`src/rtl/snn_cfg_pkg.sv`:
```
// Shared sizing, stream-layout derivations and loader state encoding for the
// SNN configuration loader.
package snn_cfg_pkg;

  localparam int NSYN  = 208;
  localparam int DLY_W = 4;

  function automatic int cfg_wbytes(input int nsyn, input int nbits);
    return nsyn * nbits / 8;
  endfunction

  function automatic int cfg_dbytes(input int nsyn);
    return nsyn * DLY_W / 8;
  endfunction

  function automatic int cfg_total_bytes(input int nsyn, input int nbits);
    return cfg_wbytes(nsyn, nbits) + cfg_dbytes(nsyn) + 1;
  endfunction

  typedef enum logic [1:0] {
    IDLE   = 2'd0,
    LOAD   = 2'd1,
    COMMIT = 2'd2
  } cfg_state_t;

endpackage

```
`src/rtl/snn_cfg_shadow_regfile.sv`:
```
// Byte-addressed shadow store plus an active copy updated by a single commit
// strobe. Only the used low bits of the final (scalar) byte are kept.
module snn_cfg_shadow_regfile #(
  parameter int NBYTES = 157,
  parameter int TAIL_W = 6,
  localparam int AW    = $clog2(NBYTES),
  localparam int ACT_W = 8 * (NBYTES - 1) + TAIL_W
) (
  input  logic             clk,
  input  logic             rst_n,
  input  logic             wr_en,
  input  logic [AW-1:0]    wr_addr,
  input  logic [7:0]       wr_data,
  input  logic             commit,
  output logic [ACT_W-1:0] active
);

  logic [7:0]        body_q [NBYTES-1];
  logic [TAIL_W-1:0] tail_q;

  // The last byte carries the scalar fields, so it lives in its own narrow register.
  always_ff @(posedge clk or negedge rst_n) begin
    if (!rst_n) begin
      for (int i = 0; i < NBYTES - 1; i++) body_q[i] <= '0;
      tail_q <= '0;
    end else if (wr_en) begin
      if (wr_addr == AW'(NBYTES - 1)) tail_q <= wr_data[TAIL_W-1:0];
      else                            body_q[wr_addr] <= wr_data;
    end
  end

  always_ff @(posedge clk or negedge rst_n) begin
    if (!rst_n) begin
      active <= '0;
    end else if (commit) begin
      for (int i = 0; i < NBYTES - 1; i++) active[8*i +: 8] <= body_q[i];
      active[ACT_W-1 -: TAIL_W] <= tail_q;
    end
  end

endmodule

```
`src/rtl/snn_config_loader.sv`:
```
// Streams a byte-wise SNN configuration into a shadow store and commits it to
// the active configuration in one cycle, followed by a network state-clear pulse.
module snn_config_loader #(
  parameter int Nbits = 2,
  parameter int NSYN  = snn_cfg_pkg::NSYN
) (
  input  logic                                clk,
  input  logic                                rst_n,
  input  logic                                cfg_start,
  input  logic                                cfg_valid,
  input  logic [7:0]                          cfg_data,
  output logic                                cfg_ready,
  input  logic                                run,
  output logic [NSYN*Nbits-1:0]               weights,
  output logic [NSYN*snn_cfg_pkg::DLY_W-1:0]  delays,
  output logic [Nbits-1:0]                    threshold,
  output logic [Nbits-1:0]                    decay,
  output logic [Nbits-1:0]                    refractory_period,
  output logic                                snn_enable,
  output logic                                snn_reset,
  output logic                                cfg_loaded,
  output logic                                cfg_busy
);
  import snn_cfg_pkg::*;

  localparam int WBYTES    = cfg_wbytes(NSYN, Nbits);
  localparam int DBYTES    = cfg_dbytes(NSYN);
  localparam int CFG_BYTES = cfg_total_bytes(NSYN, Nbits);
  localparam int CW        = $clog2(CFG_BYTES);
  localparam int TAIL_W    = 3 * Nbits;
  localparam int ACT_W     = 8 * (CFG_BYTES - 1) + TAIL_W;
  localparam int TAIL_BASE = 8 * (CFG_BYTES - 1);
  localparam logic [CW-1:0] LAST_BYTE = CW'(CFG_BYTES - 1);

  cfg_state_t       state;
  logic [CW-1:0]    byte_cnt;
  logic [ACT_W-1:0] active;
  logic             wr_en;
  logic             commit;

  // A restart in the same cycle as a valid byte discards that byte.
  assign wr_en  = (state == LOAD) && cfg_valid && !cfg_start;
  assign commit = (state == COMMIT);

  snn_cfg_shadow_regfile #(
    .NBYTES (CFG_BYTES),
    .TAIL_W (TAIL_W)
  ) u_regfile (
    .clk     (clk),
    .rst_n   (rst_n),
    .wr_en   (wr_en),
    .wr_addr (byte_cnt),
    .wr_data (cfg_data),
    .commit  (commit),
    .active  (active)
  );

  always_ff @(posedge clk or negedge rst_n) begin
    if (!rst_n) begin
      state      <= IDLE;
      byte_cnt   <= '0;
      cfg_ready  <= 1'b0;
      cfg_busy   <= 1'b0;
      cfg_loaded <= 1'b0;
      snn_reset  <= 1'b1;
    end else begin
      snn_reset <= 1'b0;
      case (state)
        IDLE: begin
          if (cfg_start) begin
            state     <= LOAD;
            byte_cnt  <= '0;
            cfg_ready <= 1'b1;
            cfg_busy  <= 1'b1;
          end
        end
        LOAD: begin
          if (cfg_start) begin
            byte_cnt <= '0;
          end else if (cfg_valid) begin
            if (byte_cnt == LAST_BYTE) begin
              state     <= COMMIT;
              cfg_ready <= 1'b0;
            end else begin
              byte_cnt <= byte_cnt + CW'(1);
            end
          end
        end
        COMMIT: begin
          state      <= IDLE;
          cfg_busy   <= 1'b0;
          cfg_loaded <= 1'b1;
          snn_reset  <= 1'b1;
        end
        default: begin
          state     <= IDLE;
          cfg_ready <= 1'b0;
          cfg_busy  <= 1'b0;
        end
      endcase
    end
  end

  assign weights           = active[WBYTES*8-1:0];
  assign delays            = active[WBYTES*8 +: DBYTES*8];
  assign threshold         = active[TAIL_BASE +: Nbits];
  assign decay             = active[TAIL_BASE+Nbits +: Nbits];
  assign refractory_period = active[TAIL_BASE+2*Nbits +: Nbits];
  assign snn_enable        = run & cfg_loaded & ~snn_reset;

endmodule

```
`config.mk`:
```
export PLATFORM = ihp-sg13g2
export DESIGN_NAME = snn_config_loader
export DESIGN_NICKNAME = d
export VERILOG_FILES = /design/src/rtl/snn_cfg_pkg.sv /design/src/rtl/snn_cfg_shadow_regfile.sv /design/src/rtl/snn_config_loader.sv
export SDC_FILE = /design/constraint.sdc
export NUM_CORES = 2
export LEC_CHECK = 0
export BUFFER_PORTS_ARGS = -buffer_cell sg13g2_buf_2
export CELL_PAD_IN_SITES_DETAIL_PLACEMENT = 1
export CELL_PAD_IN_SITES_GLOBAL_PLACEMENT = 2
export CORE_AREA = 20 20 452 885
export CTS_BUF_LIST = sg13g2_buf_8
export DETAILED_ROUTE_END_ITERATION = 10
export DIE_AREA = 0 0 472 905
export PLACE_DENSITY = 0.92
export SYNTH_ARGS = -nofsm -noshare
export SYNTH_HDL_FRONTEND = slang
export SYNTH_SLANG_ARGS = --single-unit
```
`constraint.sdc`:
```
create_clock -name clk -period 3.3 [get_ports clk]
set_clock_uncertainty 0.1 [all_clocks]
set_input_delay 0.33 -clock clk [delete_from_list [all_inputs] [get_ports clk]]
set_output_delay 0.33 -clock clk [all_outputs]
set_load 0.005 [all_outputs]
```
`ihp-sg13g2_excerpts/config.mk`:
```
# From ihp-sg13g2/config.mk (excerpt)
# A value set with ?= is a default, which the design's own settings replace.
export DONT_USE_CELLS += \
sg13g2_lgcp_1 \
sg13g2_sighold \
sg13g2_slgcp_1 \
sg13g2_dfrbp_2
export MIN_ROUTING_LAYER    ?= Metal2
export MAX_ROUTING_LAYER    ?= Metal5
```
`ihp-sg13g2_excerpts/tech.lef`:
```
# From ihp-sg13g2/lef/sg13g2_tech.lef (excerpt)
LAYER Metal2
  TYPE ROUTING ;
  DIRECTION VERTICAL ;
  PITCH 0.48 ;
  WIDTH 0.20 ;
END Metal2
LAYER Metal3
  TYPE ROUTING ;
  DIRECTION HORIZONTAL ;
  PITCH 0.42 ;
  WIDTH 0.20 ;
END Metal3
LAYER Metal4
  TYPE ROUTING ;
  DIRECTION VERTICAL ;
  PITCH 0.48 ;
  WIDTH 0.20 ;
END Metal4
LAYER Metal5
  TYPE ROUTING ;
  DIRECTION HORIZONTAL ;
  PITCH 0.42 ;
  WIDTH 0.20 ;
END Metal5
# From ihp-sg13g2/lef/sg13g2_stdcell.lef (excerpt)
SITE CoreSite
  CLASS CORE ;
  SIZE 0.48 BY 3.78 ;
END CoreSite
```
`ihp-sg13g2_excerpts/setRC.tcl`:
```
# From ihp-sg13g2/setRC.tcl (excerpt)
# kohm/um and pF/um, for estimates until the routed wires are extracted.
set_layer_rc -layer Metal2 -resistance 2.53519E-03 -capacitance 1.69121E-04
set_layer_rc -layer Metal3 -resistance 1.54329E-03 -capacitance 1.82832E-04
set_layer_rc -layer Metal4 -resistance 6.31424E-04 -capacitance 1.66454E-04
set_layer_rc -layer Metal5 -resistance 6.84051E-04 -capacitance 8.57431E-05
set_wire_rc -signal -resistance 2.07259E-03 -capacitance 1.73072E-04
set_wire_rc -clock -resistance 2.48603E-03 -capacitance 1.44812E-04
```
`ihp-sg13g2_excerpts/cells.lib`:
```
/* An excerpt, not the whole library; the values are those that the flow read. It holds, for a
   selection of cell families, the type with the most instances after synthesis. It also covers part
   of the worst setup path after layout. Delay tables are given for some arcs of that path, cut to
   the rows and columns near its slews and loads. Of an arc's conditions, only those that set its
   delay on the path are kept. Everything else is left out. */
/* ihp-sg13g2/lib/sg13g2_stdcell_typ_1p20V_25C.lib */
library (sg13g2_stdcell_typ_1p20V_25C) {
  delay_model : table_lookup;
  capacitive_load_unit (1,pf);
  leakage_power_unit : "1pW";
  time_unit : "1ns";
  voltage_unit : "1V";
  input_threshold_pct_fall : 50;
  input_threshold_pct_rise : 50;
  nom_temperature : 25;
  nom_voltage : 1.2;
  output_threshold_pct_fall : 50;
  output_threshold_pct_rise : 50;
  slew_lower_threshold_pct_fall : 20;
  slew_lower_threshold_pct_rise : 20;
  slew_upper_threshold_pct_fall : 80;
  slew_upper_threshold_pct_rise : 80;
  operating_conditions (sg13g2_stdcell_typ_1p20V_25C) {
    process : 1;
    temperature : 25;
    voltage : 1.2;
  }
  lu_table_template (TIMING_DELAY_7x7ds1) {
    variable_1 : input_net_transition;
    variable_2 : total_output_net_capacitance;
  }
  cell (sg13g2_and3_1) {
    area : 12.7008;
    pin (X) {
      direction : "output";
      function : "(A*B*C)";
      timing () {
        related_pin : "B";
        timing_sense : positive_unate;
        timing_type : combinational;
        cell_rise (TIMING_DELAY_7x7ds1) {
          index_1 ("0.0966, 0.174");
          index_2 ("0.0648, 0.108, 0.18");
          values ( \
            "0.321909, 0.441341, 0.640349", \
            "0.346648, 0.466386, 0.665333" \
          );
        }
      }
    }
    pin (A) {
      direction : "input";
      capacitance : 0.00253572;
    }
    pin (B) {
      direction : "input";
      capacitance : 0.00251441;
    }
    pin (C) {
      direction : "input";
      capacitance : 0.00252248;
    }
  }
  cell (sg13g2_buf_1) {
    area : 7.2576;
    cell_leakage_power : 110.317;
    pin (X) {
      direction : "output";
      function : "A";
    }
    pin (A) {
      direction : "input";
      capacitance : 0.00226339;
    }
  }
  cell (sg13g2_dfrbpq_1) {
    area : 48.9888;
    cell_leakage_power : 510.516;
    pin (Q) {
      direction : "output";
      function : "IQ";
    }
    pin (CLK) {
      direction : "input";
      capacitance : 0.00276968;
    }
    pin (D) {
      direction : "input";
      capacitance : 0.00141962;
    }
    pin (RESET_B) {
      direction : "input";
      capacitance : 0.00508666;
    }
    ff (IQ,IQN) {
      clear : "RESET_B'";
      clocked_on : "CLK";
      next_state : "D";
    }
  }
  cell (sg13g2_dlygate4sd3_1) {
    area : 16.3296;
    pin (X) {
      direction : "output";
      function : "A";
      timing () {
        related_pin : "A";
        timing_sense : positive_unate;
        timing_type : combinational;
        cell_fall (TIMING_DELAY_7x7ds1) {
          index_1 ("0.0186, 0.0966");
          index_2 ("0.001, 0.0234");
          values ( \
            "0.35893, 0.437052", \
            "0.402075, 0.480173" \
          );
        }
      }
    }
    pin (A) {
      direction : "input";
      capacitance : 0.00150175;
    }
  }
  cell (sg13g2_mux2_1) {
    area : 18.144;
    cell_leakage_power : 246.339;
    pin (X) {
      direction : "output";
      function : "(!S*A0)+(S*A1)";
      timing () {
        related_pin : "S";
        timing_sense : positive_unate;
        timing_type : combinational;
        when : "(!A0 * A1)";
        cell_fall (TIMING_DELAY_7x7ds1) {
          index_1 ("0.174, 0.3294, 0.6408, 1.263");
          index_2 ("0.001, 0.0234");
          values ( \
            "0.160688, 0.228133", \
            "0.194421, 0.265247", \
            "0.242293, 0.319649", \
            "0.305747, 0.394415" \
          );
        }
      }
    }
    pin (A0) {
      direction : "input";
      capacitance : 0.00278055;
    }
    pin (A1) {
      direction : "input";
      capacitance : 0.00288461;
    }
    pin (S) {
      direction : "input";
      capacitance : 0.00505031;
    }
  }
  cell (sg13g2_nor2b_2) {
    area : 12.7008;
    pin (Y) {
      direction : "output";
      function : "!(A+!B_N)";
      timing () {
        related_pin : "B_N";
        timing_sense : positive_unate;
        timing_type : combinational;
        cell_rise (TIMING_DELAY_7x7ds1) {
          index_1 ("0.0966, 0.174");
          index_2 ("0.001, 0.0468");
          values ( \
            "0.116584, 0.252127", \
            "0.14183, 0.278166" \
          );
        }
      }
    }
    pin (A) {
      direction : "input";
      capacitance : 0.00567165;
    }
    pin (B_N) {
      direction : "input";
      capacitance : 0.00268047;
    }
  }
}
```
Word-level counts from Yosys, hierarchy flattened:

Cells that the tools add are included.

* output and inout bits: 1259
* bits of input ports: 13
* logic and storage cells: 215
* flip-flop bits (word level): 2522

* add/sub/neg operators: 1
* equal/unequal tests: 9
* order comparisons: 2
* mux-type cells: 20
* reduce and logical (&&, ||, !) cells: 12
* bitwise operators: 7

Operator list (number)
* $bwmux W1248: 1
* $demux W8 S8: 1
* $mux W8: 5
* $pmux W8 S2: 1
* $ge A9 B9 Y1 const B: 1
* $lt A9 B1 Y1 const B: 1
* $not A8 Y9: 1
* $add A8 B1 Y8 const B: 1
* $eq A8 B8 Y1 const B: 1
* $mux W2: 4
* $reduce_and A4 Y1: 2
* $ne A2 B2 Y1 const B: 3
* $ne A3 B3 Y1 const B: 2
* $reduce_and A2 Y1: 3
* $mux W1: 5
* $reduce_and A5 Y1: 1
* $not A1 Y1: 4
* $pmux W2 S2: 1
* $logic_and A1 B1 Y1: 3
* $pmux W1 S3: 1
* $and A1 B1 Y1: 2
* $eq A2 B1 Y1 const B: 1
* $eq A2 B2 Y1 const B: 1
* $logic_not A2 Y1: 1
* 4 further kinds: 4

Depth between registers and ports, before layout:

* depth in word-level cells: 6
* gate-level depth with buffers: 10
* depth with buffers taken out: 5

Cells and area by module:

From an unflattened synthesis, not the netlist that was laid out.

* cell total of the unflattened synthesis: 5807
* area total of the unflattened synthesis: 177783.9 sq um

Modules (own cells, without submodules)
* snn_cfg_shadow_regfile: seq. area each 122863.9 sq um, area an instance 176532.0 sq um, instances 1, cells each 5734
* snn_config_loader: seq. area each 685.8 sq um, area an instance 1251.9 sq um, instances 1, cells each 73

Least setup slack after synthesis:

Ideal clock, no wire load.

* path kind: input-to-reg
* start point: input cfg_start
* end point: register u_regfile.body_q[896] (netlist name)
* path buffers: 4
* slack: 1.826 ns
* arrival time: 1.252 ns
* stages: 9
* library setup time: 0.122 ns
* cell sequence: buf_4 nor2_2 nor2b_2 buf_8 and3_1 buf_8 and2_1 buf_8 mux2_1

* cells in the longest elaborated chain, start to end: 3

RTL lines
* start: declaration: line snn_config_loader.sv:9 `input logic cfg_start,`
* $logic_not A1 Y1: line snn_config_loader.sv:42 `assign wr_en = (state == LOAD) && cfg_valid && !cfg_start;`
* $logic_and A1 B1 Y1: line snn_config_loader.sv:42
* $reduce_and A2 Y1 (no source line)
* end signal: indexed assignment: line snn_cfg_shadow_regfile.sv:28 `else body_q[wr_addr] <= wr_data;`
* end: declaration: line snn_cfg_shadow_regfile.sv:18 `logic [7:0] body_q [NBYTES-1];`

Every way passes these cells.
A chain may end at the register's enable or synchronous reset.

Worst setup path after layout:

* start point: input cfg_start
* end point: register u_regfile.body_q[1031] (netlist name)

Same word-level chain as after synthesis.

Use of the excerpt's cells after synthesis:

Instances and area
* dfrbpq_1: number 2522, area 123549.8 sq um
* mux2_1: number 2508, area 45505.2 sq um
* buf_1: number 167, area 1212.0 sq um
* nor2b_2: number 6, area 76.2 sq um
* and3_1: number 2, area 25.4 sq um
* types not in the excerpt (24): number 622, area 7295.7 sq um
* all cells: number 5827, area 177664.2 sq um

Cell delays on the worst setup path of the routed design:

With extracted wires. A load is pins plus wire; the timer also models wire resistance, so a delay can differ from the table's value at that load.

* path kind: input-to-reg
* arrival at the input port: 0.3300 ns

Arcs
* dlygate4sd3_1: pins A->X, edges fall->fall, wire delay to the input 0.0000 ns, input slew 0.0001 ns, load 0.0041 pF, arc delay 0.3596 ns, arrival at the output 0.6896 ns
* buf_2: pins A->X, edges fall->fall, wire delay to the input 0.0000 ns, input slew 0.0400 ns, load 0.0495 pF, arc delay 0.1345 ns, arrival at the output 0.8241 ns
* nor2_2: pins B->Y, edges fall->rise, wire delay to the input 0.0027 ns, input slew 0.0848 ns, load 0.0265 pF, arc delay 0.1371 ns, arrival at the output 0.9640 ns
* nor2b_2: pins B_N->Y, edges rise->rise, wire delay to the input 0.0002 ns, input slew 0.1275 ns, load 0.0291 pF, arc delay 0.2099 ns, arrival at the output 1.1741 ns
* buf_1: pins A->X, edges rise->rise, wire delay to the input 0.0003 ns, input slew 0.1433 ns, load 0.0307 pF, arc delay 0.1823 ns, arrival at the output 1.3567 ns
* and3_1: pins B->X, edges rise->rise, wire delay to the input 0.0004 ns, input slew 0.1312 ns, load 0.1720 pF, arc delay 0.6212 ns, arrival at the output 1.9784 ns
* nand2_1: pins B->Y, edges rise->fall, wire delay to the input 0.0040 ns, input slew 0.6946 ns, load 0.0908 pF, arc delay 0.6854 ns, arrival at the output 2.6677 ns
* mux2_1: pins S->X, edges fall->fall, wire delay to the input 0.0054 ns, input slew 0.5839 ns, load 0.0068 pF, arc delay 0.2531 ns, arrival at the output 2.9263 ns

* arrival time: 2.9264 ns
* data required time: 3.5588 ns
* slack: 0.6325 ns

==> results.md <==
- First-pass GRT wire length: 624,000 microns
- Fin area: 200,000 sq um
- Final setup margin: 0.632 ns
- Vias per std cell: 7.19
- P_leak: 11.5 uW
- Clock Path Buffers: 4
- CTS tree: built
- Yosys cell types: 29
- Antenna violation net count after detailed routing: 0
- Type of origin of the critical path: primary input
- Final hold violation count: 0
- Hold endpoint: u_regfile.body_q[875]$_DFFE_PN0P_
- Warnings, synthesis: 1
- Part of the Yosys area used for sequential elements: 69.5%
- CTS Sinks: 2,522
- Hold-critical path depth: 2
- GRT Total Usage: 13.3%
- Area after DPL: 190,000 sq um
- Unrepaired setup endpoints after global routing: no
- Tap cells: 0
- RR Endpoint: u_regfile.body_q[1031]$_DFFE_PN0P_
- DR WL/cell: 57.4 microns
- Minimum clock period: 2.67 ns
- Largest net degree at the start of global routing: 9
- Final period util: 80.8%
- Maxcap violations: 0
- Number of global-route vias before repair: 61,200
- DP HPWL: 364,000 microns
- Global Route Metal2 Usage: 33.2%
- Most utilized layer in the global route result: Metal2
- Initial Util: 47.8%
- Worst vdd ir: 5010 uV
- Worst reg2reg setup slack: 0.77 ns
- Clock Root Buffer: buf_8
- CTS buffer count: 389
- Critical path's slowest cell: nand2_1
- CTS Hold Bufs: 5
- Die height: 905 microns
- Final #Nets: 7,946
- Via count: 57,100
- Reg2reg start: state[1]$_DFFE_PN0P_
- Final setup fails: 0
- R2R cell count: 6
- Register bit total from synthesis: 2,522
- Post-cts resize count: 0
- CP max stage delay: 0.69 ns
- P&R area growth vs syn: 12.5%
- Synth Instances: 5,827
- Rows: 228
- DIE AREA: 427,000 sq um
- Max-fanout violation count: 0
- Worst EP arrival: 2.93 ns
- Least-Margin Pin Slew: 0.797 ns
- Max-slew violations: 0
- Total gr overflow: 0
- Place WS: 0.415 ns
- Io pins: 1,272
- Wirelength, routed: 456,000 microns
- Min-delay worst type: in -> reg
- Grt Metal4 use: 1.10%
- Clk Latency, worst-skew pair: 0.50 ns
- DIE WIDTH: 472 microns
- Crit path max fanout: 8
- DRC: 0
- First-pass DRT Iterations: 5
- Post-CTS Setup Inserts: 0
- Critical path type: in -> reg
- Crit. End Element: flop
- Syn Nets: 5,840
- Slew margin rel.: 68.2%
- IO Port Bufs: 1,271
- Routability cong.: 0.712
- Critical-path cell list: dlygate4sd3_1 > buf_2 > nor2_2 > nor2b_2 > buf_1 > and3_1 > nand2_1 > mux2_1
- DRT iter0 DRCs: 3,539
- Number of H-tree levels: 6
- Status: finished clean
- Fmax: 375 MHz
- Share of cells above drive strength 1: 23.0%
- Initial antenna violation count: 10
- HP Start: cfg_data[3]
- Post-Syn Area per Cell: 30.5 sq um
- Pwr Density: 297 nW/um^2
- Core Region: 372,000 sq um
- Clock transition at the registers of the reported paths: 0.03 ns
- Cell Area, Synth: 178,000 sq um
- TNS Setup: 0 ns
- Metal3 Use GR: 20.2%
- CP Data Required Time: 3.56 ns
routing by layer:
layer / part of all wire (%) / up-vias / routed length, microns
Metal5: 0.025 / - / 115
Metal4: 3.4 / 24 / 15700
Metal3: 43 / 1064 / 196000
Metal2: 54 / 29300 / 245000
Metal1: - / 26700 / -
power by group:
part           switching (uW)  internal [uW]  total (uW)
Clock                    7560           8780       16300
Sequential                202          41700       41900
Combinational             875            312        1190
worst max-delay path: cells and delay by family:
| family | cells | cell delay [ns] |
|---|---|---|
| mux | 1 | 0.25 |
| simple gates | 4 | 1.66 |
| buf+inv | 3 | 0.67 |
cells in the mapped netlist:
cell type | count | area (sq um)
and3_1 | 2 | 25.4
nand2_1 | 77 | 559
nand2b_1 | 10 | 90.7
a21oi_1 | 6 | 54.4
buf_16 | 3 | 136
nor2_1 | 35 | 254
nand3_1 | 8 | 72.6
buf_4 | 137 | 1990
nor3_2 | 3 | 49.0
a22oi_1 | 1 | 10.8
buf_2 | 146 | 1320
buf_1 | 167 | 1210
or2_1 | 8 | 72.6
dfrbpq_1 | 2522 | 124000
and2_1 | 18 | 163
nor3_1 | 9 | 81.6
nand4_1 | 1 | 10.9
nand2b_2 | 1 | 14.5
nand2_2 | 24 | 261
nor2b_2 | 6 | 76.2
mux2_1 | 2508 | 45500
nor2b_1 | 7 | 63.5
nor2_2 | 48 | 523
or3_1 | 1 | 12.7
buf_8 | 57 | 1340
a21oi_2 | 1 | 14.5
nor4_2 | 2 | 43.5
o21ai_1 | 13 | 118
inv_1 | 6 | 32.7
placed cells by master, fill, tap and decap left out, drive strengths merged:
master | Yosys | routed
a21oi | 7 | 7
a22oi | 1 | 1
and2 | 18 | 18
and3 | 2 | 2
antennanp | 0 | 3
buf | 510 | 2613
dfrbpq | 2522 | 2522
dlygate4sd3 | 0 | 5
inv | 6 | 10
mux2 | 2508 | 2508
nand2 | 101 | 101
nand2b | 11 | 11
nand3 | 8 | 8
nand4 | 1 | 1
nor2 | 83 | 83
nor2b | 13 | 13
nor3 | 12 | 12
nor4 | 2 | 2
o21ai | 13 | 13
or2 | 8 | 8
or3 | 1 | 1
stage by stage:
stage / utilization, % / hold WS [ns] / total power [uW] / std cells
after floorplan: - / 0.169 / 42600 / 5827
after global placement: 51.2 / 0.170 / 43400 / 7537
after detailed placement: 51.2 / 0.177 / 43500 / 7537
after CTS: 53.7 / 0.0358 / 59300 / 7939
after global routing: 53.7 / 0.0140 / 60400 / 7939
final: 53.7 / 0.149 / 59400 / 7942
state kept, by name, summed over array words and instances, names as in the netlist:
| name | flops |
|---|---|
| byte_cnt | 8 |
| cfg_busy | 1 |
| cfg_loaded | 1 |
| cfg_ready | 1 |
| snn_reset | 1 |
| state | 2 |
| u_regfile.active | 1254 |
| u_regfile.body_q | 1248 |
| u_regfile.tail_q | 6 |
worst max-delay path by stage:
stage,startpoint,depth (start not counted),endpoint
3_5_place_dp,cfg_start,7,u_regfile.body_q[641]$_DFFE_PN0P_
2_1_floorplan,cfg_start,9,u_regfile.body_q[896]$_DFFE_PN0P_
5_1_grt,state[1]$_DFFE_PN0P_,6,u_regfile.body_q[643]$_DFFE_PN0P_
6_report,cfg_start,8,u_regfile.body_q[1031]$_DFFE_PN0P_
3_3_place_gp,cfg_start,7,u_regfile.body_q[640]$_DFFE_PN0P_
4_1_cts,state[1]$_DFFE_PN0P_,6,u_regfile.body_q[1031]$_DFFE_PN0P_
kinds of logic (layout without fill, tap and decap cells):
logic type | Yosys count | in the layout | share of synthesized area [%]
AOI/OAI and AO/OA | 21 | 21 | 0.111
buffers and inverters | 516 | 2628 | 3.40
DFF | 2522 | 2522 | 69.5
muxes | 2508 | 2508 | 25.6
other | 0 | 3 | 0
and+or+nand+nor | 260 | 260 | 1.34
cell type report:
cell class	count	area, sq um
fillers	20600	172000
flip-flops and latches	2522	124000
multi-input cells	2789	48100
repair buffers	2225	18900
clock buffers	393	9270
inverters	6	32.7
clock inverters	4	25.4
diodes	3	16.3
Note: power is estimated with default switching activity, not from simulation.
